This run uses the ASAP7 PDK with modified .lib files. The gates' delay, capacitance and power values were changed, so the results differ from those of the original ASAP7. The other PDK files (.lef, .gds, wire RC) are unchanged.

File: src/rtl/prbs_err_monitor.sv
// prbs_err_monitor
// Per-lane PRBS error accumulator placed after the PRBS checkers.
// Each lane has a lock FSM, a saturating error counter and an LED blanking
// timer. A lane-select mux presents one lane's count on err_count.
//
// Lane FSM states:
//   state     | meaning
//   ----------+--------------------------------------------------------------
//   ST_SEARCH | hunting for LOCK_CYCLES consecutive clean cycles; errors ignored
//   ST_LOCKED | lane aligned; errors counted, BAD_LIMIT consecutive errors unlock
//
// All lanes are independent. Every output is registered except lock and
// err_sat, which decode lane registers directly.

module prbs_err_monitor #(
    parameter int NCH         = 8,
    parameter int CNT_W       = 32,
    parameter int LOCK_CYCLES = 1024,
    parameter int BAD_LIMIT   = 16,
    parameter int STRETCH     = 4000000
) (
    input  logic                     txusrclk2,
    input  logic                     reset,
    input  logic [NCH-1:0]           prbs_error,
    input  logic                     PRBS_counter_reset_user,
    input  logic [$clog2(NCH)-1:0]   ch_sel,
    output logic [CNT_W-1:0]         err_count,
    output logic [NCH-1:0]           err_sat,
    output logic [NCH-1:0]           lock,
    output logic                     err_any,
    output logic [NCH-1:0]           led_fp
);

    localparam int CLEAN_W = $clog2(LOCK_CYCLES + 1);
    localparam int BAD_W   = $clog2(BAD_LIMIT + 1);
    localparam int STR_W   = $clog2(STRETCH + 1);

    typedef enum logic {
        ST_SEARCH = 1'b0,
        ST_LOCKED = 1'b1
    } lane_state_e;

    lane_state_e         state_q [NCH];
    lane_state_e         state_d [NCH];
    logic [CLEAN_W-1:0]  clean_q [NCH];
    logic [CLEAN_W-1:0]  clean_d [NCH];
    logic [BAD_W-1:0]    bad_q   [NCH];
    logic [BAD_W-1:0]    bad_d   [NCH];
    logic [CNT_W-1:0]    cnt_q   [NCH];
    logic [CNT_W-1:0]    cnt_d   [NCH];
    logic [STR_W-1:0]    str_q   [NCH];
    logic [STR_W-1:0]    str_d   [NCH];
    logic [NCH-1:0]      led_q;
    logic [NCH-1:0]      led_d;
    logic [CNT_W-1:0]    err_count_q;
    logic [CNT_W-1:0]    err_count_d;
    logic                err_any_q;
    logic                err_any_d;

    // Per-lane next state: lock FSM, run counters, saturating count, blanking timer.
    // The LED is derived from next-state values so it drops on the same edge lock drops.
    always_comb begin
        for (int i = 0; i < NCH; i++) begin
            state_d[i] = state_q[i];
            clean_d[i] = clean_q[i];
            bad_d[i]   = bad_q[i];
            cnt_d[i]   = cnt_q[i];
            str_d[i]   = (str_q[i] != '0) ? (str_q[i] - STR_W'(1)) : '0;

            case (state_q[i])
                ST_SEARCH: begin
                    if (prbs_error[i]) begin
                        clean_d[i] = '0;
                    end else if (clean_q[i] == CLEAN_W'(LOCK_CYCLES - 1)) begin
                        state_d[i] = ST_LOCKED;
                        clean_d[i] = '0;
                        bad_d[i]   = '0;
                    end else begin
                        clean_d[i] = clean_q[i] + CLEAN_W'(1);
                    end
                end
                ST_LOCKED: begin
                    if (prbs_error[i]) begin
                        if (cnt_q[i] != '1) begin
                            cnt_d[i] = cnt_q[i] + CNT_W'(1);
                        end
                        str_d[i] = STR_W'(STRETCH);
                        if (bad_q[i] == BAD_W'(BAD_LIMIT - 1)) begin
                            state_d[i] = ST_SEARCH;
                            bad_d[i]   = '0;
                            clean_d[i] = '0;
                        end else begin
                            bad_d[i] = bad_q[i] + BAD_W'(1);
                        end
                    end else begin
                        bad_d[i] = '0;
                    end
                end
                default: begin
                    state_d[i] = ST_SEARCH;
                end
            endcase

            // User clear beats a same-cycle error; lock tracking is left alone.
            if (PRBS_counter_reset_user) begin
                cnt_d[i] = '0;
                str_d[i] = '0;
            end

            led_d[i] = (state_d[i] == ST_LOCKED) && (str_d[i] == '0);
        end
    end

    // Lane-select mux and locked-lane error OR feeding the registered debug outputs.
    always_comb begin
        err_count_d = '0;
        if (int'(ch_sel) < NCH) begin
            err_count_d = cnt_q[ch_sel];
        end
        err_any_d = 1'b0;
        for (int i = 0; i < NCH; i++) begin
            err_any_d = err_any_d | (prbs_error[i] & (state_q[i] == ST_LOCKED));
        end
    end

    // State and output registers with synchronous reset that overrides all inputs.
    always_ff @(posedge txusrclk2) begin
        if (reset) begin
            for (int i = 0; i < NCH; i++) begin
                state_q[i] <= ST_SEARCH;
                clean_q[i] <= '0;
                bad_q[i]   <= '0;
                cnt_q[i]   <= '0;
                str_q[i]   <= '0;
            end
            led_q       <= '0;
            err_count_q <= '0;
            err_any_q   <= 1'b0;
        end else begin
            for (int i = 0; i < NCH; i++) begin
                state_q[i] <= state_d[i];
                clean_q[i] <= clean_d[i];
                bad_q[i]   <= bad_d[i];
                cnt_q[i]   <= cnt_d[i];
                str_q[i]   <= str_d[i];
            end
            led_q       <= led_d;
            err_count_q <= err_count_d;
            err_any_q   <= err_any_d;
        end
    end

    // Direct decodes of lane registers for lock and saturation flags.
    always_comb begin
        for (int i = 0; i < NCH; i++) begin
            lock[i]    = (state_q[i] == ST_LOCKED);
            err_sat[i] = (cnt_q[i] == '1);
        end
    end

    assign err_count = err_count_q;
    assign err_any   = err_any_q;
    assign led_fp    = led_q;

endmodule

File: config.mk
export PLATFORM = asap7
export DESIGN_NAME = prbs_err_monitor
export DESIGN_NICKNAME = d
export VERILOG_FILES = /design/src/rtl/prbs_err_monitor.sv
export SDC_FILE = /design/constraint.sdc
export NUM_CORES = 1
export LEC_CHECK = 0
export BC_NLDM_LIB_FILES = /design/modified/asap7sc7p5t_AO_RVT_FF_nldm_211120.lib /design/modified/asap7sc7p5t_INVBUF_RVT_FF_nldm_220122.lib /design/modified/asap7sc7p5t_OA_RVT_FF_nldm_211120.lib /design/modified/asap7sc7p5t_SIMPLE_RVT_FF_nldm_211120.lib /design/modified/asap7sc7p5t_SEQ_RVT_FF_nldm_220123.lib
export BUFFER_PORTS_ARGS = -buffer_cell BUFx2_ASAP7_75t_R
export CAP_MARGIN = 0
export CORE_MARGIN = 1
export CORE_UTILIZATION = 55
export CORNER = BC
export CTS_BUF_LIST = BUFx8_ASAP7_75t_R BUFx16f_ASAP7_75t_R
export CTS_CLUSTER_DIAMETER = 50
export DETAILED_ROUTE_END_ITERATION = 10
export PLACE_DENSITY = 0.7
export REMOVE_ABC_BUFFERS = 1
export SLEW_MARGIN = 20
export SYNTH_ARGS = -nofsm -noshare
export SYNTH_HDL_FRONTEND = slang
export SYNTH_SLANG_ARGS = --single-unit
File: constraint.sdc
# times in ps, capacitances in fF
create_clock -name txusrclk2 -period 540 [get_ports txusrclk2]
set_clock_uncertainty 10 [all_clocks]
set_input_delay 108 -clock txusrclk2 [delete_from_list [all_inputs] [get_ports txusrclk2]]
set_output_delay 108 -clock txusrclk2 [all_outputs]
set_load 5 [all_outputs]
File: asap7_excerpts/config.mk
# From asap7/config.mk (excerpt)
# The design's config.mk overrides what is set with ?=.
export DONT_USE_CELLS          = *x1p*_ASAP7* *xp*_ASAP7*
export DONT_USE_CELLS          += SDF* ICG*
export MIN_ROUTING_LAYER       ?= M2
export MIN_CLK_ROUTING_LAYER   ?= M4
export MAX_ROUTING_LAYER       ?= M7
File: asap7_excerpts/tech.lef
# From asap7/lef/asap7_tech_1x_201209.lef (excerpt)
LAYER M2
  TYPE ROUTING ;
  DIRECTION HORIZONTAL ;
  WIDTH 0.018 ;
  PITCH 0.045 0.036 ;
END M2
LAYER M3
  TYPE ROUTING ;
  DIRECTION VERTICAL ;
  PITCH 0.036 ;
  WIDTH 0.018 ;
END M3
LAYER M4
  TYPE ROUTING ;
  DIRECTION HORIZONTAL ;
  PITCH 0.048 ;
  WIDTH 0.024 ;
END M4
LAYER M5
  TYPE ROUTING ;
  DIRECTION VERTICAL ;
  PITCH 0.048 ;
  WIDTH 0.024 ;
END M5
LAYER M6
  TYPE ROUTING ;
  DIRECTION HORIZONTAL ;
  PITCH 0.064 ;
  WIDTH 0.032 ;
END M6
LAYER M7
  TYPE ROUTING ;
  DIRECTION VERTICAL ;
  PITCH 0.064 ;
  WIDTH 0.032 ;
  TYPE ROUTING ;
  DIRECTION VERTICAL ;
END M7
# From asap7/lef/asap7sc7p5t_28_R_1x_220121a.lef (excerpt)
SITE asap7sc7p5t
  CLASS CORE ;
  SIZE 0.054 BY 0.270 ;
END asap7sc7p5t
File: asap7_excerpts/setRC.tcl
# From asap7/setRC.tcl (excerpt)
# Resistance in kohm and capacitance in fF, per um of wire. Final timing uses extracted values instead.
set_layer_rc -layer M2 -resistance 4.62311E-02 -capacitance 1.84542E-01
set_layer_rc -layer M3 -resistance 3.63251E-02 -capacitance 1.53955E-01
set_layer_rc -layer M4 -resistance 2.03083E-02 -capacitance 1.89434E-01
set_layer_rc -layer M5 -resistance 1.93005E-02 -capacitance 1.71593E-01
set_layer_rc -layer M6 -resistance 1.18619E-02 -capacitance 1.76146E-01
set_layer_rc -layer M7 -resistance 1.25311E-02 -capacitance 1.47030E-01
set_wire_rc -signal -resistance 3.23151E-02 -capacitance 1.73323E-01
set_wire_rc -clock -resistance 5.13971E-02 -capacitance 1.44549E-01
File: asap7_excerpts/modified/cells.lib
/* modified .lib (not the original values) */
/* Excerpt of the modified library that the flow read. It holds, for a selection of cell families,
   the type with the most total area after synthesis (run 1). It also covers part of the worst setup
   path after synthesis (run 1). Delay tables are given for some arcs of that path, cut to the rows
   and columns near its slews and loads. The other tables are samples, cut to their first index
   points. Units and nominal conditions, the same in each file, are given once. Other cells,
   attributes and tables are omitted. */
/* /design/modified/asap7sc7p5t_AO_RVT_FF_nldm_211120.lib (modified) */
library (asap7sc7p5t_AO_RVT_FF_nldm_211120) {
  delay_model : table_lookup;
  capacitive_load_unit (1,ff);
  leakage_power_unit : "1pW";
  time_unit : "1ps";
  voltage_unit : "1V";
  nom_voltage : 0.77;
  lu_table_template (delay_template_7x7_x1) {
    variable_1 : input_net_transition;
    variable_2 : total_output_net_capacitance;
  }
  cell (AOI21x1_ASAP7_75t_R) {
    area : 0.11664;
    leakage_power () {
      value : 131.692;
    }
    pin (Y) {
      direction : output;
      function : "(!A1 * !B) + (!A2 * !B)";
      timing () {
        related_pin : "A1";
        timing_sense : negative_unate;
        timing_type : combinational;
        cell_rise (delay_template_7x7_x1) {
          index_1 ("5, 10");
          index_2 ("0.36, 0.72, 1.44");
          values ( \
            "6.20687, 7.28454, 9.3379", \
            "7.18468, 8.38273, 10.4717" \
          );
        }
      }
    }
    pin (A1) {
      direction : input;
      capacitance : 1.12821;
    }
    pin (A2) {
      direction : input;
      capacitance : 0.991691;
    }
    pin (B) {
      direction : input;
      capacitance : 1.12987;
    }
  }
}
/* /design/modified/asap7sc7p5t_INVBUF_RVT_FF_nldm_220122.lib (modified) */
library (asap7sc7p5t_INVBUF_RVT_FF_nldm_211120) {
  lu_table_template (delay_template_7x7_x1) {
    variable_1 : input_net_transition;
    variable_2 : total_output_net_capacitance;
  }
  cell (BUFx2_ASAP7_75t_R) {
    area : 0.0729;
    leakage_power () {
      value : 91.3275;
    }
    pin (Y) {
      direction : output;
      function : "A";
    }
    pin (A) {
      direction : input;
      capacitance : 0.623205;
    }
  }
  cell (BUFx3_ASAP7_75t_R) {
    area : 0.08748;
    pin (Y) {
      direction : output;
      function : "A";
      timing () {
        related_pin : "A";
        timing_sense : positive_unate;
        timing_type : combinational;
        cell_fall (delay_template_7x7_x1) {
          index_1 ("10, 20, 40");
          index_2 ("5.76, 11.52");
          values ( \
            "19.7403, 24.9719", \
            "23.1036, 28.3492", \
            "28.3712, 33.7199" \
          );
        }
      }
    }
    pin (A) {
      direction : input;
      capacitance : 0.748994;
    }
  }
  cell (INVx1_ASAP7_75t_R) {
    area : 0.04374;
    leakage_power () {
      value : 30.6592;
    }
    pin (Y) {
      direction : output;
      function : "!A";
      timing () {
        related_pin : "A";
        timing_sense : negative_unate;
        timing_type : combinational;
        cell_rise (delay_template_7x7_x1) {
          index_1 ("5, 10");
          index_2 ("0.72, 1.44");
          values ( \
            "5.5599, 7.67398", \
            "7.14212, 9.4742" \
          );
        }
      }
    }
    pin (A) {
      direction : input;
      capacitance : 0.663205;
    }
  }
}
/* /design/modified/asap7sc7p5t_OA_RVT_FF_nldm_211120.lib (modified) */
library (asap7sc7p5t_OA_RVT_FF_nldm_211120) {
  lu_table_template (delay_template_7x7_x1) {
    variable_1 : input_net_transition;
    variable_2 : total_output_net_capacitance;
  }
  cell (OA211x2_ASAP7_75t_R) {
    area : 0.11664;
    leakage_power () {
      value : 176.891;
    }
    pin (Y) {
      direction : output;
      function : "(A1 * B * C) + (A2 * B * C)";
      timing () {
        related_pin : "A1";
        timing_sense : positive_unate;
        timing_type : combinational;
        cell_rise (delay_template_7x7_x1) {
          index_1 ("5, 10, 20");
          index_2 ("1.44, 2.88, 5.76");
          values ( \
            "19.1654, 22.0211, 26.7375", \
            "20.5709, 23.3318, 28.071", \
            "23.277, 26.1049, 30.8262" \
          );
        }
      }
    }
    pin (A1) {
      direction : input;
      capacitance : 0.698104;
    }
    pin (A2) {
      direction : input;
      capacitance : 0.735841;
    }
    pin (B) {
      direction : input;
      capacitance : 0.563752;
    }
    pin (C) {
      direction : input;
      capacitance : 0.576967;
    }
  }
}
/* /design/modified/asap7sc7p5t_SIMPLE_RVT_FF_nldm_211120.lib (modified) */
library (asap7sc7p5t_SIMPLE_RVT_FF_nldm_250407) {
  lu_table_template (delay_template_7x7) {
    variable_1 : input_net_transition;
    variable_2 : total_output_net_capacitance;
  }
  power_lut_template (power_template_7x7) {
    variable_1 : input_transition_time;
    variable_2 : total_output_net_capacitance;
  }
  cell (AND2x4_ASAP7_75t_R) {
    area : 0.1458;
    pin (Y) {
      direction : output;
      function : "(A * B)";
      timing () {
        related_pin : "B";
        timing_sense : positive_unate;
        timing_type : combinational;
        cell_rise (delay_template_7x7) {
          index_1 ("10, 20, 40");
          index_2 ("2.88, 5.76, 11.52");
          values ( \
            "28.6867, 33.297, 41.2809", \
            "33.4563, 38.0939, 46.0752", \
            "39.6559, 44.3582, 52.4802" \
          );
        }
      }
    }
    pin (A) {
      direction : input;
      capacitance : 0.992895;
    }
    pin (B) {
      direction : input;
      capacitance : 0.956824;
    }
  }
  cell (AND3x1_ASAP7_75t_R) {
    area : 0.08748;
    cell_leakage_power : 64.4823;
    leakage_power () {
      value : 64.4823;
    }
    pin (Y) {
      direction : output;
      function : "(A * B * C)";
      internal_power () {
        related_pin : "C";
        rise_power (power_template_7x7) {
          index_1 ("5, 10, 20");
          index_2 ("0.72, 1.44");
          values ( \
            "0.401959, 0.412874", \
            "0.390106, 0.400904", \
            "0.379109, 0.386173" \
          );
        }
      }
    }
    pin (A) {
      direction : input;
      capacitance : 0.574923;
    }
    pin (B) {
      direction : input;
      capacitance : 0.538953;
    }
    pin (C) {
      direction : input;
      capacitance : 0.567967;
    }
  }
  cell (NAND2x1_ASAP7_75t_R) {
    area : 0.08748;
    cell_leakage_power : 65.7205;
    leakage_power () {
      value : 65.7205;
    }
    pin (Y) {
      direction : output;
      function : "(!A) + (!B)";
      timing () {
        related_pin : "A";
        timing_sense : negative_unate;
        timing_type : combinational;
        cell_rise (delay_template_7x7) {
          index_1 ("5, 10");
          index_2 ("0.72, 1.44, 2.88");
          values ( \
            "10.7018, 13.4649, 18.836", \
            "12.9637, 15.7433, 21.151" \
          );
        }
      }
      internal_power () {
        related_pin : "B";
        rise_power (power_template_7x7) {
          index_1 ("5, 10");
          index_2 ("0.72, 1.44");
          values ( \
            "0.243452, 0.266172", \
            "0.222043, 0.241755" \
          );
        }
      }
    }
    pin (A) {
      direction : input;
      capacitance : 1.11135;
    }
    pin (B) {
      direction : input;
      capacitance : 1.11297;
    }
  }
  cell (NOR2x1_ASAP7_75t_R) {
    area : 0.08748;
    cell_leakage_power : 82.5712;
    leakage_power () {
      value : 82.5712;
    }
    pin (Y) {
      direction : output;
      function : "(!A * !B)";
      timing () {
        related_pin : "A";
        timing_sense : negative_unate;
        timing_type : combinational;
        cell_rise (delay_template_7x7) {
          index_1 ("5, 10");
          index_2 ("0.72, 1.44");
          values ( \
            "7.75681, 9.91643", \
            "9.1501, 11.3786" \
          );
        }
      }
    }
    pin (A) {
      direction : input;
      capacitance : 0.969602;
    }
    pin (B) {
      direction : input;
      capacitance : 0.982729;
    }
  }
  cell (OR3x1_ASAP7_75t_R) {
    area : 0.08748;
    cell_leakage_power : 61.1576;
    leakage_power () {
      value : 61.1576;
    }
    pin (Y) {
      direction : output;
      function : "(A) + (B) + (C)";
    }
    pin (A) {
      direction : input;
      capacitance : 0.751749;
    }
    pin (B) {
      direction : input;
      capacitance : 0.705165;
    }
    pin (C) {
      direction : input;
      capacitance : 0.743208;
    }
  }
  cell (OR4x1_ASAP7_75t_R) {
    area : 0.10206;
    pin (Y) {
      direction : output;
      function : "(A) + (B) + (C) + (D)";
      timing () {
        related_pin : "D";
        timing_sense : positive_unate;
        timing_type : combinational;
        cell_fall (delay_template_7x7) {
          index_1 ("40, 80");
          index_2 ("0.72, 1.44, 2.88");
          values ( \
            "55.4856, 60.9038, 69.6799", \
            "61.753, 67.3151, 76.3103" \
          );
        }
      }
    }
    pin (A) {
      direction : input;
      capacitance : 0.755469;
    }
    pin (B) {
      direction : input;
      capacitance : 0.705692;
    }
    pin (C) {
      direction : input;
      capacitance : 0.704184;
    }
    pin (D) {
      direction : input;
      capacitance : 0.725009;
    }
  }
  cell (XNOR2x2_ASAP7_75t_R) {
    area : 0.16038;
    cell_leakage_power : 182.151;
    leakage_power () {
      value : 182.151;
    }
    pin (Y) {
      direction : output;
      function : "(A * B) + (!A * !B)";
    }
    pin (A) {
      direction : input;
      capacitance : 1.17964;
    }
    pin (B) {
      direction : input;
      capacitance : 1.10563;
    }
  }
  cell (XOR2x2_ASAP7_75t_R) {
    area : 0.16038;
    pin (Y) {
      direction : output;
      function : "(A * !B) + (!A * B)";
      timing () {
        related_pin : "B";
        timing_sense : non_unate;
        timing_type : combinational;
        cell_rise (delay_template_7x7) {
          index_1 ("20, 40");
          index_2 ("1.44, 2.88");
          values ( \
            "41.6779, 45.5343", \
            "48.1882, 52.0274" \
          );
        }
      }
    }
    pin (A) {
      direction : input;
      capacitance : 1.08545;
    }
    pin (B) {
      direction : input;
      capacitance : 1.1791;
    }
  }
}
/* /design/modified/asap7sc7p5t_SEQ_RVT_FF_nldm_220123.lib (modified) */
library (asap7sc7p5t_SEQ_RVT_FF_nldm_220123) {
  lu_table_template (delay_template_7x7) {
    variable_1 : input_net_transition;
    variable_2 : total_output_net_capacitance;
  }
  power_lut_template (passive_power_template_7x1) {
    variable_1 : input_transition_time;
  }
  cell (DFFHQNx1_ASAP7_75t_R) {
    area : 0.2916;
    leakage_power () {
      value : 195.907;
    }
    pin (QN) {
      direction : output;
      function : "IQN";
      timing () {
        related_pin : "CLK";
        timing_sense : non_unate;
        timing_type : rising_edge;
        cell_fall (delay_template_7x7) {
          index_1 ("5, 10");
          index_2 ("2.88, 5.76");
          values ( \
            "44.4751, 53.9553", \
            "46.1117, 55.5908" \
          );
        }
      }
    }
    pin (CLK) {
      direction : input;
      capacitance : 0.568991;
      internal_power () {
        when : "(!D * !QN)";
        fall_power (passive_power_template_7x1) {
          index_1 ("5, 10");
          values ( \
            "0.802932, 0.796451" \
          );
        }
      }
    }
    pin (D) {
      direction : input;
      capacitance : 0.677272;
    }
    ff (IQN,IQNN) {
      clocked_on : "CLK";
      next_state : "!D";
    }
  }
}
# results with the modified .lib
## After elaboration in Yosys (flattened, before gate mapping)

Memories as Yosys holds them, arrays and structs flattened. A register that Yosys moved wholly into a read port is not among the register bits.
Cells that the tools add are included.

- Add/sub/neg operators: 32
- Multipliers: 0
- Div/mod/pow operators: 0
- Order comparisons: 0
- Equality and inequality tests: 32
- Shift-type cells: 0
- Multiplexer cells: 227
- Bitwise gates (word level): 63
- Reduce and logical (&&, ||, !) cells: 24

Operators with widths:

| cell | count |
|---|---|
| 2-to-1 mux 32 bit | 40 |
| 2-to-1 mux 22 bit | 40 |
| 2-to-1 mux 11 bit | 40 |
| adder 32 x 1 -> 32 bit, second input constant | 8 |
| equality test 32 bit, second input constant | 8 |
| inequality test 32 bit, second input constant | 8 |
| 2-to-1 mux 5 bit | 40 |
| logical NOT 22 bit | 8 |
| one-hot mux 11 bit (2 select lines) | 8 |
| nonzero test 22 bit | 8 |
| subtractor 22 x 1 -> 22 bit, second input constant | 8 |
| adder 11 x 1 -> 11 bit, second input constant | 8 |
| equality test 11 x 10 -> 1 bit, second input constant | 8 |
| one-hot mux 5 bit (2 select lines) | 8 |
| bitwise OR 1 bit | 47 |
| 2-to-1 mux 1 bit | 43 |
| adder 5 x 1 -> 5 bit, second input constant | 8 |
| equality test 5 x 4 -> 1 bit, second input constant | 8 |
| one-hot mux 1 bit (2 select lines) | 8 |
| AND 1 bit | 8 |
| logical AND 1 bit | 8 |
| NOT 1 bit | 8 |

- Bits in registers: 9
- Latch bits: 0
- Bits in writable memories: 568
- Bits in read-only memories: 0
- Input bits: 14
- Logic and storage cells: 385
- Memories kept: 5

Memory list:

| name | words | width | read ports | clocked after memory_dff | write ports | RTL line | source |
|---|---|---|---|---|---|---|---|
| cnt_q | 8 | 32 | 9 | 1 | 8 | 49 | `logic [CNT_W-1:0] cnt_q [NCH];` |
| str_q | 8 | 22 | 8 | 0 | 8 | 51 | `logic [STR_W-1:0] str_q [NCH];` |
| clean_q | 8 | 11 | 8 | 0 | 8 | 45 | `logic [CLEAN_W-1:0] clean_q [NCH];` |
| bad_q | 8 | 5 | 8 | 0 | 8 | 47 | `logic [BAD_W-1:0] bad_q [NCH];` |
| state_q | 8 | 1 | 8 | 0 | 8 | 43 | `lane_state_e state_q [NCH];` |

## Depth between registers and ports, before layout

Gate-level depths: netlist (run 1).

- Depth in word-level cells: 8
- Mapped depth: 10
- Gate-level depth less buffers: 7

## Worst setup path before layout (run 1)

Ideal clock, no wire load.

- Kind: reg-to-reg
- Start point: mem cnt_q[3][1]
- End point: mem cnt_q[3][30]
- Arrival time: 472.8 ps
- Path slack: 40.7 ps
- Cell stages (with the launch flop): 9
- Buffers on the path: 1
- Cells stage by stage: DFFHQNx1 -> OR3x2 -> OR4x1 -> BUFx3 -> OR3x2 -> OR5x2 -> OR4x1 -> XOR2x2 -> AND2x4

RTL lines:

| what | RTL line |
|---|---|
| start, declared | 49 |

## The excerpt's cells in the synthesized netlist (run 1)

Instances and area:

| library cell | count | area of all instances (sq um) |
|---|---|---|
| DFFHQNx1 | 609 | 177.584 |
| NAND2x1 | 311 | 27.206 |
| AND3x1 | 304 | 26.594 |
| OR3x1 | 253 | 22.132 |
| OA211x2 | 169 | 19.712 |
| XNOR2x2 | 102 | 16.359 |
| XOR2x2 | 97 | 15.557 |
| OR4x1 | 126 | 12.860 |
| BUFx2 | 166 | 12.101 |
| INVx1 | 274 | 11.985 |
| NOR2x1 | 134 | 11.722 |
| AOI21x1 | 98 | 11.431 |
| BUFx3 | 4 | 0.350 |
| AND2x4 | 2 | 0.292 |
| types not in the excerpt (23) | 827 | 86.037 |
| all cells | 3476 | 451.922 |

## Worst setup path after synthesis (run 1), arc by arc

Ideal clock, no wire load.

- Kind: reg-to-reg
- Clock arrival at the launching flip-flop: 0.0 ps

Arc by arc:

| library cell | pins | edge in and out | input slew (ps) | fanout | load (fF) | arc delay (ps) |
|---|---|---|---|---|---|---|
| DFFHQNx1 | CLK -> QN | rise -> fall | 0.0 | 4 | 4.45 | 48.0 |
| OR3x2 | B -> Y | fall -> fall | 34.3 | 6 | 5.14 | 67.9 |
| OR4x1 | C -> Y | fall -> fall | 36.5 | 1 | 0.75 | 55.6 |
| BUFx3 | A -> Y | fall -> fall | 19.3 | 8 | 6.96 | 24.0 |
| OR3x2 | A -> Y | fall -> fall | 16.2 | 6 | 4.94 | 58.9 |
| OR5x2 | B -> Y | fall -> fall | 35.4 | 7 | 5.26 | 91.2 |
| OR4x1 | D -> Y | fall -> fall | 45.3 | 1 | 1.17 | 59.7 |
| XOR2x2 | B -> Y | fall -> rise | 23.6 | 1 | 0.96 | 41.5 |
| AND2x4 | B -> Y | rise -> rise | 11.5 | 1 | 0.68 | 25.9 |

- Arrival time: 472.8 ps
- Data required time: 513.5 ps
- Path slack: 40.7 ps

# results with the modified .lib
==> results of run 1 <==
-- worst paths after layout --
check	from	endpoint	slack, ps
max	cnt_q[0][4]	err_sat[0]	0.9
min	bad_q[1][4]	bad_q[1][4]	29
max reg2reg	cnt_q[6][10]	cnt_q[6][30]	23
min reg2reg	bad_q[1][4]	bad_q[1][4]	29
-- stage by stage --
stage                     setup WS (ps)  instances  power [mW]  area, um2  TNS [ps]
after floorplan                    -235       3306        4.94        439    -50489
after global placement             30.5       3693        5.18        458         0
after detailed placement           27.4       3693        5.21        458         0
after CTS                         -3.26       3756        6.36        471     -3.26
after global routing              -13.4       3768        6.52        472     -13.4
final                             0.893       3768        6.35        472         0
-- cells by family (layout without fill, tap and decap cells) --
| family | count (synthesis) | in the layout | share of synthesized area [%] |
|---|---|---|---|
| AO/OA/AOI/OAI | 606 | 606 | 15.0 |
| XOR/XNOR | 200 | 200 | 7.10 |
| buffers and inverters | 444 | 473 | 5.41 |
| flip-flops | 609 | 609 | 39.3 |
| AND/OR/NAND/NOR | 1617 | 1617 | 33.2 |
-- repair_timing --
action                                  in CTS  in global routing
endpoints found under the setup margin       5                  5
resized for setup                            7                  6
pin swaps                                   14                 16
hold buffers                                 0                  0
setup buffers                                8                 12
-- flip-flops by register name, summed over array words and instances, names as in the netlist --
| register | count |
|---|---|
| bad_q | 40 |
| cnt_q | 256 |
| led_fp | 8 |
| state_q | 8 |
| err_any | 1 |
| str_q | 176 |
| clean_q | 88 |
| err_count | 32 |
-- routing by layer --
layer,vias up,global-route usage (%),share of wire [%]
M1,12100,-,-
M2,16900,27.0,42
M3,1395,22.2,50
M4,115,1.31,7.4
M5,0,1.20,1.4
M6,0,0,0
M7,-,0,0
-- synth_stat cells (2+ instances only) --
cell,n,area (um2)
AOI21x1,98,11.4
OA211x2,169,19.7
AOI211x1,7,1.22
AND5x1,30,3.50
OR3x1,253,22.1
AO32x1,5,0.583
XNOR2x2,102,16.4
OA21x2,108,11.0
OR2x2,76,6.65
OR4x1,126,12.9
BUFx2,166,12.1
AO21x1,87,7.61
NOR2x1,134,11.7
OR4x2,2,0.233
AND2x4,2,0.292
AND4x1,84,8.57
INVx1,274,12.0
AND2x2,205,17.9
OR5x1,39,4.55
DFFHQNx1,609,178
AO31x2,2,0.467
AND3x1,304,26.6
NAND3x1,9,1.44
NOR3x1,36,5.77
OR3x2,4,0.408
XOR2x2,97,15.6
NAND2x1,311,27.2
BUFx3,4,0.350
AO211x2,2,0.467
OAI21x1,124,14.5
-- power by group through the flow --
stage	Combinational (mW)	Sequential [mW]	Clock, mW
after global routing	2.91	2.36	1.26
after global placement	2.77	2.41	0
final	2.80	2.35	1.20
after detailed placement	2.79	2.42	0
after floorplan	2.54	2.40	0
after CTS	2.80	2.35	1.21
-- final cells by class --
type                    instances  area [um2]  area share, %
repair buffers                144        12.3           2.60
clock buffers                  41        11.4           2.42
clock inverters                14       0.962          0.204
well taps                     263        7.67           1.62
flip-flops and latches        609         178           37.6
multi-input cells            2423         250           53.0
inverters                     274        12.0           2.54
-- critical path, stage by stage, from the launching register on --
cell	delay [ps]
DFFHQNx1	47
OR5x1	71
OR5x2	82
OR4x1	58
OR2x2	41
INVx1	10
BUFx3	19
==> results.md, run 1 <==
- Status: finished clean
- CTS clk-pin slew, worst paths: about 18 ps
- Fin. Hold Viols: 0
- DRT Pass-1 Iters: 4
- Most common cell after layout, fill and taps aside: DFFHQNx1
- Post-DR vias/cell: 8.08
- CTS H-tree depth: 1
- Fmax: 1.85 GHz
- Cell Area, Synth: 452 um2
- Wl on M2: 3590 um
- M4 Wirelength: 635 um
- Total congestion overflow: 0
- MaxCap Viol Count: 0
- Synth Flop Type: DFFHQNx1
- Register area share after synthesis: 39.3%
- Slew margin rel.: between 40% and 50%
- Core area: 811 um2
- Kind of critical path: register to output pin
- Area grow syn2layout: 4.46%
- Filler instances: 4084
- Root buffer cell: BUFx8
- Critical Path RT: 422 ps
- Detailed Place HPWL: 6340 um
- Switching Power: approximately 2 mW
- TritonCTS clock tree: built
- Clock Power Share: 18.9%
- Worst r2r path cells: 7
- Leakage: roughly 370 nW
- # setup viols final: 0
- DRC Markers: 0
- Hold path depth: 1
- M3 wire len: 4290 um
- CP Launch Type: register
- Arrival @ worst endpoint: 421 ps
- Routed WL per cell: 2.29 um
- Crit Path Max Fanout: 3
- Port-buffer cells: 70
- Worst setup EP type: output pin
- Syn Inst Count: roughly 3500
- Nets: 3497
- Antenna cells: 0
- Number of routed nets with antenna violations: 0
- Clk Latency, worst-skew pair: 91 ps
- Internal power: around 4.4 mW
- Hold Path Class: register to register
- Vias in the first global route: between 20000 and 30000
- Syn Area/Cell: 0.130 um2
- Most frequent cells in the layout: 602 x DFFHQNx1, 311 x NAND2x1, 304 x AND3x1
- Warnings, synthesis: 1
- Peak supply drop: 5380 uV
- Hold_ws: 29.4 ps
- Comb pwr share: 44.1%
- Clock Sinks: between 600 and 700
- Gr usage total: 10.7%
- Sequential share of power: 37.0%
- Switch share: 31.5%
- Total wire length: 8640 um
- First-pass GRT wire length: 13600 um
- # IOs: between 70 and 80
- PD cells: about 13000 mW/mm2
- Final period utilization: 99.8%
- First-iteration detailed-routing DRC count: a little over 800
- RSZ-0062 raised after global routing: true
- Vias post-DR: 30500
- Synth Register Bits: between 600 and 700
- Async SR Flop Fraction: 0%
- Finished Core Util: 58.2%
- Cell row count: around 110
- Library cells used by synthesis: 37
- Die Span Y: 30.7 um
- Starting Density: 55.7%
- Placer Congestion: 0.603
- Final Critical Period: around 540 ps
- Largest net degree at the start of global routing: slightly above 60
- Clock buffer depth: 3
- Share of cells above drive strength 1: 27.9%
- Die X-Extent: roughly 31 um
- Measured slew at the worst slew-check pin: 172 ps
- Die ar.: 940 um2
- Slew Limit Fails: 0
- Total CTS buffers: 31
(Power assumes the default switching activity.)
==> run 2: changes to the inputs <==
--- a/config.mk
+++ b/config.mk
@@ -14,7 +14,7 @@
 export CTS_BUF_LIST = BUFx8_ASAP7_75t_R BUFx16f_ASAP7_75t_R
 export CTS_CLUSTER_DIAMETER = 50
 export DETAILED_ROUTE_END_ITERATION = 10
-export PLACE_DENSITY = 0.7
+export PLACE_DENSITY = 0.72
 export REMOVE_ABC_BUFFERS = 1
 export SLEW_MARGIN = 20
 export SYNTH_ARGS = -nofsm -noshare
==> constraint.sdc (replaced) <==
# times in ps, capacitances in fF
create_clock -name txusrclk2 -period 440 [get_ports txusrclk2]
set_clock_uncertainty 10 [all_clocks]
set_input_delay 88 -clock txusrclk2 [delete_from_list [all_inputs] [get_ports txusrclk2]]
set_output_delay 88 -clock txusrclk2 [all_outputs]
set_load 5 [all_outputs]
# results with the modified .lib
==> results.md, run 2 (synthesized netlist as in run 1, its figures left out) <==
- Max reg flops: 256 (unchanged)
- MaxCap Viol Count: 0 (unchanged)
- Failing checks: negative setup slack
- Largest net degree at the start of global routing: 126 (+110%)
- Finished Core Util: 61.4% (+3.2 points)
- Root buffer cell: BUFx8
- Arrival @ worst endpoint: 412 ps (-9 ps)
- Antenna cells: 0 (unchanged)
- Worst Path Buf+Inv: 3 (+1)
- Nets: 3751 (+7.3%)
- Total congestion overflow: 0 (unchanged)
- Die X-Extent: 30.7 um (unchanged)
- Cell row count: 105 (unchanged)
- Measured slew at the worst slew-check pin: 178 ps (+5.80 ps)
- Share of cells above drive strength 1: 33.1% (+5.1 points)
- Total wire length: 8830 um (+2.2%)
- First-iteration detailed-routing DRC count: 697 (-14%)
- Clock buffer depth: 3 (unchanged)
- Placer Congestion: 0.587 (-2.8%)
- Delay of the slowest cell on the worst path: 75 ps (-7 ps)
- Fin. Hold Viols: 0 (unchanged)
- Clock Sinks: 609 (unchanged)
- Slew margin rel.: 44.4% (-1.8 points)
- Hold path depth: 3 (+2)
- Critical path's top delay family: simple AND/OR/NAND/NOR gates
- Core area: 811 um2 (unchanged)
- Setup WS post-layout: -69.9 ps (-70.8 ps)
- Starting Density: 55.7% (unchanged)
- # hold bufs at CTS: 0 (unchanged)
- Gr usage total: 11.0% (+0.29 points)
- Register area: 178 um2 (about the same)
- Routed WL per cell: 2.19 um (-4.3%)
- # setup viols final: 18 (+18)
- # IOs: 71 (unchanged)
- Most frequent cells in the layout: 601 x DFFHQNx1, 315 x BUFx3, 310 x NAND2x1
- Peak supply drop: 8030 uV (+49%)
- DRT Pass-1 Iters: 4 (unchanged)
- Worst r2r path cells: 9 (+2)
- Vias in the first global route: 28800 (+5.0%)
- Die ar.: 940 um2 (unchanged)
- Filler instances: 4086 (+0.049%)
- Slew Limit Fails: 0 (unchanged)
- Port-buffer cells: 70 (unchanged)
- First-pass GRT wire length: 14000 um (+3.3%)
- Placed cells: 3905 (+5.7%)
- TritonCTS clock tree: built
- CP cell instances: OR5x1 -> OR5x1 -> BUFx3 -> OR4x1 -> OR2x2 -> INVx2 -> BUFx6f
- WP depth: 7 (+1)
- Crit Path Max Fanout: 2 (-1)
- Status: complete, but fails checks
- Die Span Y: 30.7 um (unchanged)
- CP Launch Type: register
- Kind of critical path: register to output pin
- PD cells: 16000 mW/mm2 (+19%)
- Most common cell after layout, fill and taps aside: DFFHQNx1
- Total CTS buffers: 31 (unchanged)
- Vias post-DR: 31500 (+3.3%)
- Fmax: approximately 2 GHz
- Most frequent CP cell: OR5x1
- Critical Path RT: 342 ps (-80 ps)
- DRC Markers: 0 (unchanged)
- Final Critical Period: between 500 and 600 ps
- Hold Path Class: input port to register
- Area of the multi-input gates: 251 um2 (+0.37%)
- CTS clk-pin slew, worst paths: 20 ps (+2 ps)
- Detailed Place HPWL: 6500 um (+2.5%)
- RSZ-0062 raised after global routing: true
- CTS H-tree depth: 1 (unchanged)
- Area grow syn2layout: 10.2%
- Final period utilization: 116%
- Clk Latency, worst-skew pair: 90 ps (about the same)
- Worst setup EP type: output pin
- Leakage: 415 nW (+12%)
- Final instance count without filler cells: 4024 (+6.8%)
- Number of routed nets with antenna violations: 0 (unchanged)
- Crit path max-delay cell type: OR5x1
- Regs by FF count: cnt_q x256, str_q x176, clean_q x88
- Post-DR vias/cell: 7.82 (-3.3%)
- Largest register by flop count: cnt_q
[run 2: path summary, 6_finish.rpt]
check,startpoint,to,slack [ps]
min reg2reg,bad_q[1][4],bad_q[1][4],29
max,cnt_q[0][3],err_sat[0],-70
max reg2reg,cnt_q[0][3],cnt_q[0][27],-11
min,prbs_error[5],bad_q[1][9],23
[run 2: per-stage QoR]
| step | area, um2 | hold slack [ps] | worst slack (ps) | power, mW | setup TNS, ps |
|---|---|---|---|---|---|
| 2_1_floorplan | 439 | 27.7 | -315 | 6.06 | -72744 |
| 3_3_place_gp | 477 | 29.1 | -45.7 | 6.43 | -165 |
| 3_5_place_dp | 477 | 29.2 | -48.2 | 6.47 | -217 |
| 4_1_cts | 495 | 17.6 | -72.1 | 7.98 | -276 |
| 5_1_grt | 498 | 18.7 | -82.7 | 8.18 | -426 |
| 6_report | 498 | 22.5 | -69.9 | 7.97 | -294 |
[run 2: metal layers]
layer  vias up  wire length (um)  part of all wire, %  track usage [%]
M7           -                 0                    0                0
M6           0                 4                0.045                0
M5           2               171                  1.9             1.56
M4         121               707                  8.0             1.62
M3        1423              4400                   50             22.9
M2       17300              3550                   40             27.0
M1       12600                 -                    -                -
[run 2: timing repair]
item                                    in CTS  in global routing
cloned                                       0                  1
resized for setup                           20                 25
setup buffers                               35                 26
endpoints found under the setup margin      31                 66
pin swaps                                   59                 69
[run 2: cell type report]
class | count | share of cell area (%)
inverters | 274 | 2.42
repair buffers | 397 | 7.11
clock buffers | 42 | 2.47
clock inverters | 15 | 0.351
multi-input cells | 2424 | 50.4
well taps | 263 | 1.54
flip-flops and latches | 609 | 35.7
[run 2: worst reg2reg max path, stage by stage, from the launching register on]
cell      delay, ps
DFFHQNx1         44
OR5x1            75
OR5x1            66
BUFx3            21
BUFx3            18
OR4x2            57
OR3x2            61
OR3x1            52
BUFx3            19
AOI221x1         11
[run 2: where the power goes]
part / internal [mW] / leakage [nW] / switching [mW] / total [mW]
clock network: 0.755 / 13.8 / 0.810 / 1.57
logic: 2.05 / 271 / 1.49 / 3.54
registers: 2.66 / 131 / 0.210 / 2.87
total: 5.46 / 415 / 2.51 / 7.97
==> run 3: changes to the inputs <==
--- a/config.mk
+++ b/config.mk
@@ -20,3 +20,4 @@
 export SYNTH_ARGS = -nofsm -noshare
 export SYNTH_HDL_FRONTEND = slang
 export SYNTH_SLANG_ARGS = --single-unit
+export TNS_END_PERCENT = 5
# results with the modified .lib
==> results.md, run 3 (synthesized netlist as in run 1, its figures left out) <==
- Area grow syn2layout: 8.96%
- Max reg flops: 256 (unchanged)
- PD cells: 16200 mW/mm2 (+1.1%)
- Clock buffer depth: 3 (unchanged)
- Fin. Hold Viols: 0 (unchanged)
- DRT Pass-1 Iters: 4 (unchanged)
- Share of cells above drive strength 1: 32.0% (-1.1 points)
- Largest net degree at the start of global routing: 126 (unchanged)
- MaxCap Viol Count: 0 (unchanged)
- Hold path startpoint: prbs_error[5]
- First-pass GRT wire length: 13900 um (-0.82%)
- Finished Core Util: 60.7% (-0.68 points)
- TritonCTS clock tree: built
- GR Layer Usage M4: 1.51% (-0.11 points)
- Gr usage total: 10.9% (-0.096 points)
- Global route hottest layer: M2
- Placer Congestion: 0.587 (unchanged)
- Nets: 3701 (-1.3%)
- Failing checks: negative setup slack
- Most frequent cells in the layout: 605 x DFFHQNx1, 310 x NAND2x1, 304 x AND3x1
- CTS H-tree depth: 1 (unchanged)
- Slew margin rel.: 44.6% (+0.19 points)
- Hold Path Class: input port to register
- Final Critical Period: 509 ps (-1.40 ps)
- Antenna cells: 0 (unchanged)
- Reg2reg start: cnt_q[6][12]
- # setup viols final: 34 (+16)
- Slew Limit Fails: 0 (unchanged)
- Status: complete, but fails checks
- Crit Path Max Fanout: 4 (+2)
- Die ar.: 940 um2 (unchanged)
- Port-buffer cells: 70 (unchanged)
- # IOs: 71 (unchanged)
- Critical Path RT: 342 ps (about the same)
- Hold path depth: 3 (unchanged)
- DRC Markers: 0 (unchanged)
- Final period utilization: 116% (-0.32 points)
- Internal power: 5.46 mW (about the same)
- M3 Use GR: 22.8% (-0.14 points)
- Post-DR vias/cell: 7.86 (+0.54%)
- Regs by FF count: cnt_q x256, str_q x176, clean_q x88
- Leakage: 406 nW (-2.3%)
- Total congestion overflow: 0 (unchanged)
- Die Span Y: 30.7 um (unchanged)
- Core area: 811 um2 (unchanged)
- GR Util M2: 26.8% (-0.19 points)
- Clock Sinks: 609 (unchanged)
- CP Launch Type: register
- Switching Power: 2.51 mW (about the same)
- Vias post-DR: 31200 (-0.71%)
- Measured slew at the worst slew-check pin: 177 ps (-0.600 ps)
- Worst r2r path cells: 7 (-2)
- Kind of critical path: register to output pin
- Detailed Place HPWL: 6500 um (unchanged)
- Vias in the first global route: 28600 (-0.71%)
- Routed WL per cell: 2.19 um (-0.11%)
- Largest register by flop count: cnt_q
- Reg2Reg Capture Point: cnt_q[6][30]
- Arrival @ worst endpoint: 411 ps (about the same)
- Number of routed nets with antenna violations: 0 (unchanged)
- R2r setup slk: -48 ps (-36 ps)
- Peak supply drop: 8030 uV (about the same)
- CTS clk-pin slew, worst paths: 25 ps (+4 ps)
- RSZ-0062 raised after global routing: true
- Root buffer cell: BUFx8
- Die X-Extent: 30.7 um (unchanged)
- Comb pwr share: 44.4% (about the same)
- Dpl ws: -48.2 ps (unchanged)
- Clock Power Share: 19.6% (about the same)
- Total CTS buffers: 31 (unchanged)
- Sequential share of power: 36.0% (about the same)
- Cell row count: 105 (unchanged)
- Most common cell after layout, fill and taps aside: DFFHQNx1
- WHS Endpoint: bad_q[1][9]
- Clk Latency, worst-skew pair: 89 ps (about the same)
- Worst setup EP type: output pin
- Setup WS post-layout: -68.5 ps (+1.40 ps)
- First-iteration detailed-routing DRC count: 709 (+1.7%)
- Total wire length: 8710 um (-1.3%)
- Switch share: 31.5% (about the same)
- Fmax: 1.97 GHz (+0.27%)
- Hold_ws: 22.9 ps (+0.356 ps)
- Setup crit start: cnt_q[0][19]
- # hold bufs at CTS: 0 (unchanged)
- Starting Density: 55.7% (unchanged)
## run 3: worst max-delay path by stage
stage | to | slack, ps
finish | err_sat[0] | -69
global route | err_sat[0] | -83
CTS | err_sat[0] | -72
detailed placement | cnt_q[6][30] | -48
global placement | cnt_q[6][30] | -46
floorplan | cnt_q[3][26] | -315
## run 3: critical path, stage by stage, from the launching register on
cell	delay, ps
DFFHQNx1	52
OR4x1	70
OR4x1	68
OR4x1	62
OR2x2	41
INVx2	10
BUFx6f	16
## run 3: power groups by stage
stage	clock network [mW]	logic [mW]	registers [mW]
final	1.57	3.54	2.87
after global routing	1.64	3.66	2.88
after CTS	1.58	3.53	2.87
after detailed placement	0	3.51	2.96
after global placement	0	3.48	2.95
after floorplan	0	3.12	2.94
## run 3: layer usage
layer | wire length (um) | part of all wire (%)
M2 | 3530 | 40
M3 | 4360 | 50
M4 | 654 | 7.5
M5 | 166 | 1.9
M6 | 0 | 0
M7 | 0 | 0
## run 3: final cells by class
type,instances,area (um2)
Sequential cell,609,178
Inverter,274,12.0
Clock buffer,42,12.3
Timing Repair Buffer,348,30.8
Fill cell,4092,319
Clock inverter,15,1.75
Tap cell,263,7.67
Multi-Input combinational cell,2423,250
## run 3: what timing repair did
item,CTS,global route
endpoints found under the hold margin,0,0
endpoints found under the setup margin,31,69
gates cloned,0,0
setup buffers,4,8
pin swaps,37,32
resized for setup,7,13
## run 3: per-stage QoR
step / instance area, um2 / total power, mW / setup TNS (ps) / instances
4_1_cts: 491 / 7.98 / -524 / 3966
2_1_floorplan: 439 / 6.06 / -72744 / 3306
3_3_place_gp: 477 / 6.43 / -165 / 3905
5_1_grt: 492 / 8.18 / -923 / 3974
6_report: 492 / 7.97 / -611 / 3974
3_5_place_dp: 477 / 6.47 / -217 / 3905
